**config.mk**
```make
export PLATFORM = asap7
export DESIGN_NAME = svm_sched_flat
export DESIGN_NICKNAME = d
export VERILOG_FILES = /design/src/rtl/svm_sched_if.sv /design/src/rtl/svm_sched.sv /design/src/flat_wrapper.sv
export SDC_FILE = /design/constraint.sdc
export NUM_CORES = 1
export LEC_CHECK = 0
export ABC_CLOCK_PERIOD_IN_PS = 350
export BUFFER_PORTS_ARGS = -buffer_cell BUFx2_ASAP7_75t_R
export CAP_MARGIN = 20
export CORE_MARGIN = 1.2
export CORE_UTILIZATION = 55
export CORNER = BC
export DETAILED_ROUTE_END_ITERATION = 6
export PLACE_DENSITY = 0.77
export SLEW_MARGIN = 0
export SYNTH_ARGS = -nofsm -noshare
export SYNTH_HDL_FRONTEND = slang
export SYNTH_SLANG_ARGS = --single-unit
```
**constraint.sdc**
```tcl
# times in ps, capacitances in fF
create_clock -name clk -period 350 [get_ports clk]
set_input_delay 87.5 -clock clk [delete_from_list [all_inputs] [get_ports clk]]
set_output_delay 87.5 -clock clk [all_outputs]
set_load 3 [all_outputs]
```
**src/rtl/svm_sched_if.sv**
```systemverilog
// Sample/command bus for svm_sched: upstream FIFO write port plus the
// modulator issue/complete handshake. slave = scheduler side, master = peer side.
interface svm_sched_if #(
  parameter int D_WIDTH = 16
);
  logic                      s_valid;
  logic                      s_ready;
  logic signed [D_WIDTH-1:0] s_vA;
  logic signed [D_WIDTH-1:0] s_vB;
  logic signed [D_WIDTH-1:0] s_vC;
  logic signed [D_WIDTH-1:0] svm_vA;
  logic signed [D_WIDTH-1:0] svm_vB;
  logic signed [D_WIDTH-1:0] svm_vC;
  logic        [D_WIDTH-1:0] svm_top;
  logic                      svm_in_valid;
  logic                      svm_out_valid;

  modport slave (
    input  s_valid, s_vA, s_vB, s_vC, svm_out_valid,
    output s_ready, svm_vA, svm_vB, svm_vC, svm_top, svm_in_valid
  );

  modport master (
    output s_valid, s_vA, s_vB, s_vC, svm_out_valid,
    input  s_ready, svm_vA, svm_vB, svm_vC, svm_top, svm_in_valid
  );
endinterface

```
**src/rtl/svm_sched.sv**
```systemverilog
// Per-period command sequencer for the space-vector modulator: FIFO-buffered
// samples, one issue per period, hold-last on underrun. Optional macro: SVM_SCHED_UNDERRUN_CNT_EN.
module svm_sched #(
  parameter int D_WIDTH = 16,
  parameter int DEPTH   = 4
) (
  input  logic               clk,
  input  logic               rstb,
  input  logic               enable,
  input  logic [D_WIDTH-1:0] cfg_top,
  input  logic               cfg_top_wr,
  svm_sched_if.slave         bus,
  output logic               busy,
  output logic               underrun,
  output logic [7:0]         underrun_cnt
);

  localparam int AW = $clog2(DEPTH);
  localparam int CW = AW + 1;
  localparam logic [D_WIDTH-1:0] TOP_RST = D_WIDTH'(16'h0400);

  typedef enum logic [1:0] {IDLE, ISSUE, RUN} state_t;

  state_t                    r_state;
  state_t                    w_next;
  logic signed [D_WIDTH-1:0] r_mem_a [DEPTH];
  logic signed [D_WIDTH-1:0] r_mem_b [DEPTH];
  logic signed [D_WIDTH-1:0] r_mem_c [DEPTH];
  logic [AW-1:0]             r_wptr;
  logic [AW-1:0]             r_rptr;
  logic [CW-1:0]             r_count;
  logic [D_WIDTH-1:0]        r_shadow;
  logic                      r_have_last;
  logic                      w_push;
  logic                      w_pop;
  logic                      w_repeat;
  logic                      w_issue;

  // s_ready comes straight from the registered count, so a pop in a full cycle cannot make room for a push.
  assign bus.s_ready = (r_count < CW'(DEPTH));
  assign w_push      = bus.s_valid & bus.s_ready;
  assign w_issue     = w_pop | w_repeat;

  always_ff @(posedge clk) begin
    if (!rstb) r_state <= IDLE;
    else       r_state <= w_next;
  end

  always_comb begin
    w_next   = r_state;
    w_pop    = 1'b0;
    w_repeat = 1'b0;
    case (r_state)
      IDLE: begin
        if (enable && (r_count != '0)) begin
          w_pop  = 1'b1;
          w_next = ISSUE;
        end else if (enable && r_have_last) begin
          w_repeat = 1'b1;
          w_next   = ISSUE;
        end
      end
      ISSUE:   w_next = RUN;
      RUN:     if (bus.svm_out_valid) w_next = IDLE;
      default: w_next = IDLE;
    endcase
  end

  always_ff @(posedge clk) begin
    if (w_push) begin
      r_mem_a[r_wptr] <= bus.s_vA;
      r_mem_b[r_wptr] <= bus.s_vB;
      r_mem_c[r_wptr] <= bus.s_vC;
    end
  end

  always_ff @(posedge clk) begin
    if (!rstb) begin
      r_wptr  <= '0;
      r_rptr  <= '0;
      r_count <= '0;
    end else begin
      if (w_push) r_wptr <= r_wptr + AW'(1);
      if (w_pop)  r_rptr <= r_rptr + AW'(1);
      case ({w_push, w_pop})
        2'b10:   r_count <= r_count + CW'(1);
        2'b01:   r_count <= r_count - CW'(1);
        default: r_count <= r_count;
      endcase
    end
  end

  // Issue stage: command registers change only on an issue and are held for the whole period.
  always_ff @(posedge clk) begin
    if (!rstb) begin
      bus.svm_vA       <= '0;
      bus.svm_vB       <= '0;
      bus.svm_vC       <= '0;
      bus.svm_top      <= TOP_RST;
      bus.svm_in_valid <= 1'b0;
      busy             <= 1'b0;
      underrun         <= 1'b0;
      r_have_last      <= 1'b0;
      r_shadow         <= TOP_RST;
    end else begin
      bus.svm_in_valid <= w_issue;
      underrun         <= w_repeat;
      busy             <= (w_next != IDLE);
      if (w_pop) begin
        bus.svm_vA <= r_mem_a[r_rptr];
        bus.svm_vB <= r_mem_b[r_rptr];
        bus.svm_vC <= r_mem_c[r_rptr];
      end
      if (w_issue) begin
        bus.svm_top <= r_shadow;
        r_have_last <= 1'b1;
      end
      if (cfg_top_wr) r_shadow <= cfg_top;
    end
  end

`ifdef SVM_SCHED_UNDERRUN_CNT_EN
  logic [7:0] r_ucnt;

  function automatic logic [7:0] sat_inc8(input logic [7:0] v);
    return (v == 8'hFF) ? v : v + 8'd1;
  endfunction

  always_ff @(posedge clk) begin
    if (!rstb)         r_ucnt <= 8'd0;
    else if (w_repeat) r_ucnt <= sat_inc8(r_ucnt);
  end

  assign underrun_cnt = r_ucnt;
`else
  assign underrun_cnt = 8'd0;
`endif

endmodule

```
**src/flat_wrapper.sv**
```systemverilog
// flat-port wrapper written by rule: the top's interface ports become plain ports
module svm_sched_flat 
#(
  parameter int D_WIDTH = 16,
  parameter int DEPTH   = 4
)
  (clk, rstb, enable, cfg_top, cfg_top_wr, busy, underrun, underrun_cnt, bus_s_valid, bus_s_vA, bus_s_vB, bus_s_vC, bus_svm_out_valid, bus_s_ready, bus_svm_vA, bus_svm_vB, bus_svm_vC, bus_svm_top, bus_svm_in_valid);
  svm_sched_if #(.D_WIDTH(D_WIDTH)) bus_i ();
  input  logic clk;
  input  logic rstb;
  input  logic enable;
  input  logic [D_WIDTH-1:0] cfg_top;
  input  logic cfg_top_wr;
  output logic busy;
  output logic underrun;
  output logic [7:0] underrun_cnt;
  input wire logic [$bits(bus_i.s_valid)-1:0] bus_s_valid;
  input wire logic [$bits(bus_i.s_vA)-1:0] bus_s_vA;
  input wire logic [$bits(bus_i.s_vB)-1:0] bus_s_vB;
  input wire logic [$bits(bus_i.s_vC)-1:0] bus_s_vC;
  input wire logic [$bits(bus_i.svm_out_valid)-1:0] bus_svm_out_valid;
  output wire logic [$bits(bus_i.s_ready)-1:0] bus_s_ready;
  output wire logic [$bits(bus_i.svm_vA)-1:0] bus_svm_vA;
  output wire logic [$bits(bus_i.svm_vB)-1:0] bus_svm_vB;
  output wire logic [$bits(bus_i.svm_vC)-1:0] bus_svm_vC;
  output wire logic [$bits(bus_i.svm_top)-1:0] bus_svm_top;
  output wire logic [$bits(bus_i.svm_in_valid)-1:0] bus_svm_in_valid;
  assign bus_i.s_valid = bus_s_valid;
  assign bus_i.s_vA = bus_s_vA;
  assign bus_i.s_vB = bus_s_vB;
  assign bus_i.s_vC = bus_s_vC;
  assign bus_i.svm_out_valid = bus_svm_out_valid;
  assign bus_s_ready = bus_i.s_ready;
  assign bus_svm_vA = bus_i.svm_vA;
  assign bus_svm_vB = bus_i.svm_vB;
  assign bus_svm_vC = bus_i.svm_vC;
  assign bus_svm_top = bus_i.svm_top;
  assign bus_svm_in_valid = bus_i.svm_in_valid;
  svm_sched #(.D_WIDTH(D_WIDTH), .DEPTH(DEPTH)) u_core (.clk(clk), .rstb(rstb), .enable(enable), .cfg_top(cfg_top), .cfg_top_wr(cfg_top_wr), .bus(bus_i), .busy(busy), .underrun(underrun), .underrun_cnt(underrun_cnt));
endmodule
```
* Word level (Yosys, flattened, before mapping) *
Memories as Yosys holds them, arrays and structs flattened. A register that Yosys moved wholly into a read port is not among the register bits.
Cells that the tools add are included.

operators by class
  $add $sub $neg = 4
  reduce and logical (&&, ||, !) cells = 9
  bitwise gates (word level) = 2
  multiplexer cells = 12
  eq/ne operators = 4
  magnitude comparators = 1

operators by type and width
  cell                   count
  $mux W1                7
  $mux W2                3
  $pmux W2 S3            1
  $pmux W3 S2            1
  $add A2 B1 Y2 const B  2
  $eq A2 B1 Y1 const B   2
  $eq A2 B2 Y1 const B   2
  $reduce_bool A2 Y1     2
  $add A3 B1 Y3 const B  1
  $logic_not A1 Y1       3
  $lt A3 B3 Y1 const B   1
  $reduce_bool A3 Y1     1
  $sub A3 B1 Y3 const B  1
  $logic_and A1 B1 Y1    2
  $logic_not A2 Y1       1
  $and A1 B1 Y1          1
  $or A1 B1 Y1           1

word-level totals
  output and inout bits = 76
  register bits after elaboration = 45
  memories = 3
  input port bits = 70
  RAM bits = 192

memory list
  name            words  bits a word  read ports  clocked after memory_dff  wr ports  line             text
  u_core.r_mem_a  4      16           1           1                         1         svm_sched.sv:26  logic signed [D_WIDTH-1:0] r_mem_a [DEPTH];
  u_core.r_mem_b  4      16           1           1                         1         svm_sched.sv:27  logic signed [D_WIDTH-1:0] r_mem_b [DEPTH];
  u_core.r_mem_c  4      16           1           1                         1         svm_sched.sv:28  logic signed [D_WIDTH-1:0] r_mem_c [DEPTH];

* Longest topological paths before layout *
Gate-level depths: netlist (run 1).

  word-level depth = 6
  mapped depth = 7
  mapped depth without buffers = 4

* Worst setup path before layout (run 1) *
Ideal clock, no wire load.

  kind = input-to-reg
  start point = in bus_s_valid
  end point = reg u_core.r_wptr[1]
  library setup time = 15.1 ps
  required time = 334.9 ps
  arrival time = 188.0 ps
  path buffers = 3
  stages on the path = 5
  path slack = 146.9 ps
  cell sequence = AND4x1 > BUFx2 > BUFx3 > BUFx3 > OA21x2

on the way
  cells in the longest elaborated chain, start to end = 1

ends and longest elaborated chain
  what                  line                text
  start, declared       flat_wrapper.sv:17  input wire logic [$bits(bus_i.s_valid)-1:0] bus_s_valid;
  $and A1 B1 Y1         svm_sched.sv:41     assign w_push = bus.s_valid & bus.s_ready;
  end signal, assigned  svm_sched.sv:83     if (w_push) r_wptr <= r_wptr + AW'(1);
  end, declared         svm_sched.sv:29     logic [AW-1:0] r_wptr;

Every way passes these cells.
A chain may end at the register's enable or synchronous reset.

* Final worst setup path (run 1) *
  start point = reg u_core.r_count[2]
  end point = out bus_s_ready

on the way
  cells in the longest elaborated chain, start to end = 1

ends and longest elaborated chain
  what                    line                text
  start, declared         svm_sched.sv:31     logic [CW-1:0] r_count;
  start signal, assigned  svm_sched.sv:86     2'b10: r_count <= r_count + CW'(1);
  start signal, assigned  svm_sched.sv:87     2'b01: r_count <= r_count - CW'(1);
  start signal, assigned  svm_sched.sv:88     default: r_count <= r_count;
  $lt A3 B3 Y1            svm_sched.sv:40     assign bus.s_ready = (r_count < CW'(DEPTH));
  end, declared           flat_wrapper.sv:22  output wire logic [$bits(bus_i.s_ready)-1:0] bus_s_ready;

Every way passes these cells.

==> results of run 1 <==
layout make-up:
cell class	count	area share, %
inverter	188	4.27
clock buffer	51	3.58
tie	8	0.182
timing repair buffer	161	6.84
clock inverter	1	0.0378
sequential	284	43.0
multi-input combinational	825	40.1
tap	132	2.00
metal layers:
layer	track usage (%)	vias up	wire (um)
M1	-	4688	-
M2	21.4	6059	1280
M3	16.9	523	1380
M4	2.40	120	298
M5	2.22	0	121
M6	0	0	0
M7	0	-	0
cell usage in the layout (no fill, tap or decap), types with 8 or more instances in the layout:
cell	instances
BUFx6f	13
NOR2x1	172
AO21x1	200
AND3x1	26
OA211x2	126
BUFx3	10
DFFHQNx1	283
TIELOx1	8
OR3x1	26
NAND2x1	199
BUFx2	154
INVx1	188
BUFx8	28
OA21x2	50
logic make-up after synthesis:
group	Yosys count	synth area share, %
xor+xnor	4	0.368
other cells	1	0.0245
buf+inv	300	10.1
simple gates	439	21.7
flops	284	46.5
compound gates	382	21.3
state kept, by name, summed over array words and instances, names as in the netlist:
name,cells
u_core.r_state,1
u_core.r_mem_a,64
u_core.r_have_last,1
u_core.bus.svm_in_valid,1
u_core.r_shadow,16
u_core.r_mem_c,64
u_core.bus.svm_vC,16
u_core.r_rptr,2
u_core.r_count,3
u_core.bus.svm_top,16
u_core.bus.svm_vB,16
u_core.r_mem_b,64
u_core.bus.svm_vA,16
u_core.r_wptr,2
u_core.underrun,1
u_core.busy,1
how the worst max path moves through the flow:
stage / endpoint / slack [ps]
finish: bus_s_ready / 100
global route: bus_s_ready / 92
CTS: bus_s_ready / 97
detailed placement: u_core.r_mem_b[3][12] / 82
global placement: u_core.r_mem_b[3][11] / 82
floorplan: u_core.r_wptr[1] / 147
through the flow:
stage / worst slack [ps] / util [%] / instances
4_1_cts: 96.7 / 60.3 / 1650
3_5_place_dp: 81.6 / 58.2 / 1598
2_1_floorplan: 147 / - / 1417
6_report: 99.6 / 60.3 / 1650
5_1_grt: 91.7 / 60.3 / 1650
3_3_place_gp: 82.2 / 58.2 / 1598
where the power goes:
group | leakage (nW) | switching (mW) | internal (mW)
combinational | 67.8 | 0.579 | 0.697
sequential | 43.7 | 0.291 | 1.86
clock | 5.68 | 0.412 | 0.479
total | 117 | 1.28 | 3.04
==> results.md, run 1 <==
* Reg area at a little over 80 um2
* Post-route DRC at 0
* FP Rows at 66
* Ant diodes at 0
* Crit path kind: reg2out
* CTS Hold Buffers Added at 0
* Die width at 20.4 um
* Most common cell in the netlist: DFFHQNx1
* RSZ-0062 raised after global routing: false
* VDD IR max at 5.18 mV
* Core Region at about 320 um2
* Vias in the first global route at about 10000
* Yosys top cell by area: DFFHQNx1
* Routed length per instance at between 1.5 and 2 um
* Layout Area Growth over Synthesis at 8.18%
* Startpoint types: flip-flop
* CP arrival at around 160 ps
* Worst Hold Path Cells at 2
* Slew Viols, Final at 0
* Reg-to-reg startpoint: u_core.r_count[2]
* Worst Path Buf+Inv at 1
* Area of placed instances at around 190 um2
* CP max-delay cell: DFFHQNx1
* Clock Tree Root: BUFx4
* P_leak at 117 nW
* R2R setup slack at around 120 ps
* Worst min path class: in2reg
* Share of post-route cells with drive strength above 1 at around a quarter
* Critical path peak fanout at 10
* Top FF cell, synth: DFFHQNx1
* CTS H-tree depth at 1
* Clock tree sinks at 284
* Total power at between 4 and 5 mW
* Initial Utilization at a little under three fifths
* Ys async rst share at 0%
* Critical Path Stages at 1
* Area fraction of the dominant cell type after synthesis at 46.5%
* FF-to-FF End: u_core.r_mem_b[3][9]
* Max-cap violations at 0
* Initial DRC Count at around 260
* Multi-input gate area at roughly 77 um2
* First-pass GRT wire length at between 4000 and 5000 um
* Status: completed
* Clock buffer depth at 3
* Drt pass-1 iters at 4
* Post_cts resized at 0
* Worst hold path endpoint: u_core.r_mem_c[1][3]
* Worst Hold Launch: bus_s_vC[3]
* Top post-synthesis cells by area: DFFHQNx1, AO21x1, NAND2x1
* Pwr/cell area at ~22000 nW/um2
* Port-buffer cells at 137
* Total die area at roughly 420 um2
* Setup bufs post-CTS at 0
* Design area at 193 um2
* Syn. warnings at 1
* Post-Syn Instances at around 1400
* Largest net degree at the start of global routing at 97
* Yosys reg bits at 284
* Final hold violations at 0
* Final Setup Violations at 0
* Total grt overflow at 0
* Max incr delay on CP at 61 ps
* Critical path, cell by cell: BUFx2
* Mapped Avg Cell Area at 0.126 um2
* I/O pin cnt at between 100 and 150
* Detailed Route WL at slightly above 3000 um
* Yosys cell types at 25
* Synthesized cell area at 178 um2
* Total Neg Setup Slack at 0 ps
* Clk_skew at ~6.1 ps
* GR Util All Layers at under 10%
* CP endpoint kind: output port
* Clk Latency, worst-skew pair at 76 ps
* Max_slew headroom at between 50% and 60%
* Final ANT Viol Nets at 0
* Worst setup startpoint: u_core.r_count[2]
* CTS tree: done
* Tcrit/Tclk final at a little under three quarters
* Post-synthesis sequential area ratio at between 40% and 50%
* Slew at the pin with the worst max-slew slack at around 150 ps
* Num CTS Buffers at 31
* DR vias at roughly 11000
* Commonest cells in the synthesized netlist: DFFHQNx1, AO21x1, NAND2x1
* Min Tclk post-route at 250 ps
* Hold slack at 27.4 ps
* Worst-path clk slew at 13 ps
* WP data required at ~260 ps
* Routability Congestion at 0.537
* HPWL reported at the end of detailed placement at approximately 1900 um
* FF-to-FF path depth at 5
* Crit path max-delay family: flip-flops
* Final-layout fill cell count at 1705
* Nets@finish at roughly 1600
* Max Freq at approximately 4000 MHz
* Chip height at around 20 um
* Vias per cell at ~6.9
No activity file was read; power rests on OpenSTA's default activity.
==> run 2, diff against run 1 <==
--- a/config.mk
+++ b/config.mk
@@ -5,7 +5,8 @@
 export SDC_FILE = /design/constraint.sdc
 export NUM_CORES = 1
 export LEC_CHECK = 0
-export ABC_CLOCK_PERIOD_IN_PS = 350
+export ABC_AREA = 1
+export ABC_CLOCK_PERIOD_IN_PS = 260
 export BUFFER_PORTS_ARGS = -buffer_cell BUFx2_ASAP7_75t_R
 export CAP_MARGIN = 20
 export CORE_MARGIN = 1.2
==> constraint.sdc (replaced) <==
# times in ps, capacitances in fF
create_clock -name clk -period 260 [get_ports clk]
set_input_delay 65 -clock clk [delete_from_list [all_inputs] [get_ports clk]]
set_output_delay 65 -clock clk [all_outputs]
set_load 3 [all_outputs]
==> run 2 against run 1 <==
  * Utilization up 0.70 points
  * Clock skew up 0.63 ps
  * Sequential power up 16%
  * Synthesized area up 2.1%
  * Die area up 1.9%
==> results.md, run 2 <==
* Initial DRC Count at 225 (-12%)
* CP arrival at 158 ps (-5 ps)
* Syn. warnings at 1 (unchanged)
* Sw Pwr at 1.45 mW (+13%)
* DR top layer: M5
* Clock tree sinks at 284 (unchanged)
* Mapped Avg Cell Area at 0.130 um2 (+3.1%)
* Leading cell type in the layout, fill and taps excluded: DFFHQNx1
* Total Neg Setup Slack at 0 ps (unchanged)
* Worst-path clk slew at 12 ps (about the same)
* Post-synthesis xor/xnor area fraction at 0.0881% (-0.28 points)
* Crit path kind: reg2out
* Routed length per instance at 2.06 um (+10%)
* Setup bufs post-CTS at 0 (unchanged)
* Final hold violations at 0 (unchanged)
* Ant diodes at 0 (unchanged)
* Post-Syn Instances at 1397 (-0.92%)
* Area fraction of the dominant cell type after synthesis at 45.5% (-0.96 points)
* Vias per cell at 7.13 (+3.2%)
* CTS tree: done
* Comb pwr share at 27.0% (-2.5 points)
* Adder-Cell Fraction of Synth Area at 0% (unchanged)
* Vias in the first global route at 11000 (+5.6%)
* Clk Latency, worst-skew pair at 76 ps (about the same)
* Synthesized cell area at 182 um2 (+2.1%)
* Routed M3 length at 1580 um (+14%)
* Max_slew headroom at 61.1% (+7.9 points)
* Status: completed
* Clk_skew at 6.71 ps (+0.629 ps)
* Total grt overflow at 0 (unchanged)
* Max-cap violations at 0 (unchanged)
* Yosys cell types at 27 (+8.0%)
* Slew at the pin with the worst max-slew slack at 124 ps (-25.4 ps)
* Clock Tree Root: BUFx4
* Commonest cells in the synthesized netlist: DFFHQNx1, OA21x2, AO21x1
* Main combinational cell family by area after synthesis: compound AO/OA/AOI/OAI gates
* Final Setup Violations at 0 (unchanged)
* Largest net degree at the start of global routing at 57 (-41%)
* M2 Wirelength at 1400 um (+9.2%)
* First-pass GRT wire length at 5430 um (+10%)
* Initial Utilization at 56.3% (+0.50 points)
* Clock network fraction of total power at 24.8% (+4.2 points)
* Drt pass-1 iters at 4 (unchanged)
* Min Tclk post-route at around 220 ps
* Routability Congestion at 0.542 (+0.91%)
* FP Rows at 66 (unchanged)
* Core Region at 323 um2 (+1.2%)
* Yosys reg bits at 284 (unchanged)
* Final ANT Viol Nets at 0 (unchanged)
* WL M4 at 326 um (+9.4%)
* Top FF cell, synth: DFFHQNx1
* Total die area at 424 um2 (+1.9%)
* Most common cell in the netlist: DFFHQNx1
* VDD IR max at 7.46 mV (+44%)
* CTS Hold Buffers Added at 0 (unchanged)
* RSZ-0062 raised after global routing: false
* Clock buffer depth at 3 (unchanged)
* Port-buffer cells at 137 (unchanged)
* Chip height at 20.6 um (+0.93%)
* Simple-gate portion of the synthesized area at 16.5% (-5.2 points)
* CTS H-tree depth at 1 (unchanged)
* Top post-synthesis cells by area: DFFHQNx1, OA21x2, AO21x1
* Startpoint types: flip-flop
* HPWL reported at the end of detailed placement at 2160 um (+12%)
* WP data required at 195 ps (-68 ps)
* Nets@finish at 1570 (+0.064%)
* Num CTS Buffers at 31 (unchanged)
* Layout Area Growth over Synthesis at 8.46%
* Worst min path class: in2reg
* Flop pwr share at 48.2% (-1.7 points)
* Post_cts resized at 0 (unchanged)
* P_leak at 117 nW (+0.16%)
* Tcrit/Tclk final at around 86%
* Sw Ratio at 27.9% (-1.7 points)
* Top Registers: u_core.r_mem_a (64), u_core.r_mem_b (64), u_core.r_mem_c (64)
* Max Freq at approximately 4500 MHz
* CP endpoint kind: output port
* DR vias at 11800 (+3.4%)
* I/O pin cnt at 146 (unchanged)
* Complex-gate fraction of the synthesized area at 28.4% (+7.1 points)
* Post-synthesis sequential area ratio at 45.5% (-0.96 points)
* Yosys top cell by area: DFFHQNx1
* Slew Viols, Final at 0 (unchanged)
* Critical path peak fanout at 3 (-7)
* Ys async rst share at 0% (unchanged)
* Final-layout fill cell count at 1713 (+0.47%)
* Hold slack at 7.08 ps (-20.4 ps)
* Internal power at 3.73 mW (+23%)
* GR Util All Layers at 9.51% (+0.74 points)
* Detailed Route WL at 3400 um (+10%)
* Die width at 20.6 um (+0.93%)
* Pwr/cell area at 26200 nW/um2 (+17%)
* Commonest non-fill, non-tap cells in the layout: DFFHQNx1, OA21x2, AO21x1, NAND2x1, INVx1
* Share of post-route cells with drive strength above 1 at 33.6% (+6.9 points)
* Post-route DRC at 0 (unchanged)
run 2: critical path, cell delays in order (launching register included):
cell and delay [ps]:
DFFHQNx1 45, INVx1 18, BUFx2 20
run 2: through the flow:
step           cell area, um2  total power, mW  util [%]  setup slack, ps  instances
2_1_floorplan             182             3.74         -             63.4       1404
3_3_place_gp              190             3.92      58.7             31.4       1599
3_5_place_dp              190             3.94      58.7             28.3       1599
4_1_cts                   197             5.19      61.0             32.9       1652
5_1_grt                   197             5.33      61.0             28.6       1652
6_report                  197             5.17      61.0             36.7       1652
run 2: final cells by class:
class                      count  area, um2  share of cell area, %
sequential                   284       82.8                   42.0
clock buffer                  53       7.65                   3.88
inverter                     157       6.95                   3.52
tap                          132       3.85                   1.95
tie                            8      0.350                  0.177
multi-input combinational    846       81.9                   41.5
timing repair buffer         172       13.9                   7.03
run 2: logic make-up (layout without fill, tap and decap cells):
kind of cell	count (synthesis)	after routing
and+or+nand+nor	333	333
other	1	8
xor gates and xnor gates	1	1
buffers and inverters	266	382
DFF	284	284
AOI/OAI and AO/OA	512	512
run 2: power groups by stage:
stage               Clock, mW  Sequential, mW  Combinational (mW)
detailed placement          0            2.54                1.39
global placement            0            2.54                1.38
finish                   1.29            2.49                1.40
CTS                      1.30            2.50                1.40
global route             1.35            2.51                1.46
floorplan                   0            2.52                1.22
run 2: worst paths after layout:
kind                            slack, ps                     end                    start  cells past startpoint
worst max-delay path                   37        bus_svm_in_valid  u_core.bus.svm_in_valid                      2
worst max register to register         48    u_core.r_mem_b[1][0]        u_core.r_count[2]                      7
worst min-delay path                    7    u_core.r_mem_a[1][5]              bus_s_vA[5]                      2
worst min register to register         36  u_core.bus.svm_top[10]   u_core.bus.svm_top[10]                      1
run 2: metal layers:
metal / track usage [%] / up-vias
M7: 0 / -
M6: 0 / 0
M5: 2.05 / 0
M4: 2.31 / 102
M3: 18.5 / 599
M2: 23.4 / 6348
M1: - / 4723
==> run 3, diff against run 2 <==
--- a/config.mk
+++ b/config.mk
@@ -6,7 +6,7 @@
 export NUM_CORES = 1
 export LEC_CHECK = 0
 export ABC_AREA = 1
-export ABC_CLOCK_PERIOD_IN_PS = 260
+export ABC_CLOCK_PERIOD_IN_PS = 214
 export BUFFER_PORTS_ARGS = -buffer_cell BUFx2_ASAP7_75t_R
 export CAP_MARGIN = 20
 export CORE_MARGIN = 1.2
==> constraint.sdc (replaced) <==
# times in ps, capacitances in fF
create_clock -name clk -period 214 [get_ports clk]
set_input_delay 53.5 -clock clk [delete_from_list [all_inputs] [get_ports clk]]
set_output_delay 53.5 -clock clk [all_outputs]
set_load 3 [all_outputs]
==> run 3 against run 2 <==
  * The run now ends with setup timing unresolved
  * Sequential power increased by 22%
  * Power increased by 22%
  * Highest routed layer unchanged
  * Global-route usage decreased by 0.051 points
  * Register-to-register slack got worse by 60 ps
  * Non-clock buffer count increased by 22
  * Die area unchanged
==> results.md, run 3 (synthesis results as in run 2) <==
* Status: finished with violations
* Failing checks: setup timing
* M3 Use GR at 18.0% (-0.50 points)
* RSZ-0062 raised after global routing: false
* Post-route DRC at 0 (unchanged)
* Worst Hold Path Cells at 2 (unchanged)
* Pwr/cell area at 31700 nW/um2 (+21%)
* Tcrit/Tclk final at 106%
* Worst hold path endpoint: u_core.r_mem_a[3][8]
* FF-to-FF path depth at 4 (-3)
* Largest net degree at the start of global routing at 126 (+120%)
* Share of post-route cells with drive strength above 1 at 34.7% (+1.1 points)
* CP endpoint kind: flip-flop
* Initial Utilization at 56.3% (unchanged)
* HPWL reported at the end of detailed placement at 2220 um (+3.0%)
* FP Rows at 66 (unchanged)
* VDD IR max at 7.28 mV (-2.4%)
* FF-to-FF End: u_core.bus.svm_vB[7]
* Multi-input gate area at 81.9 um2 (unchanged)
* Commonest non-fill, non-tap cells in the layout: DFFHQNx1, OA21x2, AO21x1, BUFx2, NAND2x1
* Reg-to-reg startpoint: u_core.r_rptr[1]
* Max incr delay on CP at 53 ps (+8 ps)
* Worst Path Buf+Inv at 1 (-1)
* Routed M3 length at 1530 um (-2.8%)
* Min Tclk post-route at 226 ps
* GR Util All Layers at 9.46% (-0.051 points)
* Routed length per instance at 2.01 um (-2.0%)
* CTS H-tree depth at 2 (+1)
* R2R setup slack at -12 ps (-60 ps)
* Port-buffer cells at 137 (unchanged)
* Vias in the first global route at 11000 (-0.62%)
* Final core utilization at 61.9% (+0.86 points)
* Clk Latency, worst-skew pair at 69 ps (-7 ps)
* Vias per cell at 7.10 (-0.43%)
* Max Freq at roughly 4400 MHz
* Final-layout fill cell count at 1718 (+0.29%)
* Slew Viols, Final at 0 (unchanged)
* M2 Wirelength at 1420 um (+1.4%)
* Worst-path clk slew at 12 ps (about the same)
* I/O pin cnt at 146 (unchanged)
* Detailed Route WL at 3380 um (-0.47%)
* Layout Area Growth over Synthesis at 9.98%
* Num CTS Buffers at 34 (+9.7%)
* Total Neg Setup Slack at -55.1 ps (-55.1 ps)
* First-pass GRT wire length at 5410 um (-0.44%)
* Clk_skew at 5.17 ps (-1.54 ps)
* Critical path, cell by cell: BUFx24 > AND2x2 > OA22x2 > AOI21x1
* Setup WS post-layout at -12.0 ps (-48.7 ps)
* Worst Hold Launch: bus_s_vA[8]
* Crit path kind: reg2reg
* Total grt overflow at 0 (unchanged)
* CP arrival at 283 ps (+124 ps)
* Slew at the pin with the worst max-slew slack at 181 ps (+56.9 ps)
* Leading cell type in the layout, fill and taps excluded: DFFHQNx1
* Max_slew headroom at 43.3% (-18 points)
* Ant diodes at 0 (unchanged)
* Final hold violations at 0 (unchanged)
* Clock buffer depth at 3 (unchanged)
* Clock tree sinks at 284 (unchanged)
* CP max-delay cell: DFFHQNx3
* Startpoint types: flip-flop
* M2 Use GR at 23.6% (+0.19 points)
* CTS tree: done
* Die width at 20.6 um (unchanged)
* Final Setup Violations at 6 (+6)
* Drt pass-1 iters at 4 (unchanged)
* P_leak at 121 nW (+2.7%)
* Routability Congestion at 0.550 (+1.6%)
* Clock Tree Root: BUFx4
* Reg area at 82.8 um2 (unchanged)
* Nets@finish at 1595 (+1.6%)
* Core Region at 323 um2 (unchanged)
* Crit path max-delay family: flip-flops
* Final ANT Viol Nets at 0 (unchanged)
* Post_cts resized at 0 (unchanged)
* DR vias at 11900 (+1.1%)
* Worst min path class: in2reg
* Total power at 6.34 mW (+22%)
* M4 Usage GRT at 2.33% (+0.018 points)
* GRT busiest layer: M2
* WP data required at 271 ps (+76 ps)
* Initial DRC Count at 223 (-0.89%)
* Critical path peak fanout at 125 (+122)
* Chip height at 20.6 um (unchanged)
* WL M4 at 326 um (unchanged)
* Top Registers: u_core.r_mem_a (64), u_core.r_mem_b (64), u_core.r_mem_c (64)
* Max-cap violations at 0 (unchanged)
* Total die area at 424 um2 (unchanged)
==> run 3: layout make-up <==
type	instances	share of cell area (%)
Sequential cell	284	41.4
Multi-Input combinational cell	846	40.9
Timing Repair Buffer	194	8.17
Clock buffer	57	3.97
Inverter	157	3.47
Tap cell	132	1.92
Tie cell	8	0.175
==> run 3: report_power, final <==
part	total, mW	switching (mW)	leakage (nW)	internal (mW)
logic	1.71	0.810	70.8	0.903
registers	3.03	0.261	43.2	2.77
clock network	1.59	0.695	6.52	0.896
total	6.34	1.76	121	4.57
==> run 3: stage by stage <==
step	instance area [um2]	hold slack, ps	setup WS [ps]	cells
global route	200	-0.368	1.14	1678
CTS	199	0.452	5.90	1665
floorplan	182	34.1	17.4	1404
finish	200	3.52	-12.0	1678
detailed placement	191	35.7	6.64	1607
global placement	191	35.0	8.06	1607
==> run 3: worst max path at each step <==
stage	cells after the start	start	slack [ps]	end
4_1_cts	2	u_core.bus.svm_in_valid	6	bus_svm_in_valid
5_1_grt	2	u_core.bus.svm_in_valid	1	bus_svm_in_valid
3_3_place_gp	8	bus_s_valid	8	u_core.r_mem_b[3][2]
6_report	4	u_core.r_rptr[1]	-12	u_core.bus.svm_vB[7]
2_1_floorplan	8	u_core.r_count[2]	17	u_core.r_mem_a[1][0]
3_5_place_dp	6	bus_s_valid	7	u_core.r_mem_b[0][3]
==> run 3: repair_timing <==
| item | in CTS | in global routing |
|---|---|---|
| setup buffers | 0 | 0 |
| hold buffers | 1 | 13 |
| hold endpoints to repair | 1 | 28 |
==> run 3: routing by layer <==
layer / vias up / share of wire [%]
M7: - / 0
M3: 626 / 45
M5: 0 / 3.1
M4: 116 / 9.6
M1: 4774 / -
M2: 6390 / 42
M6: 0 / 0
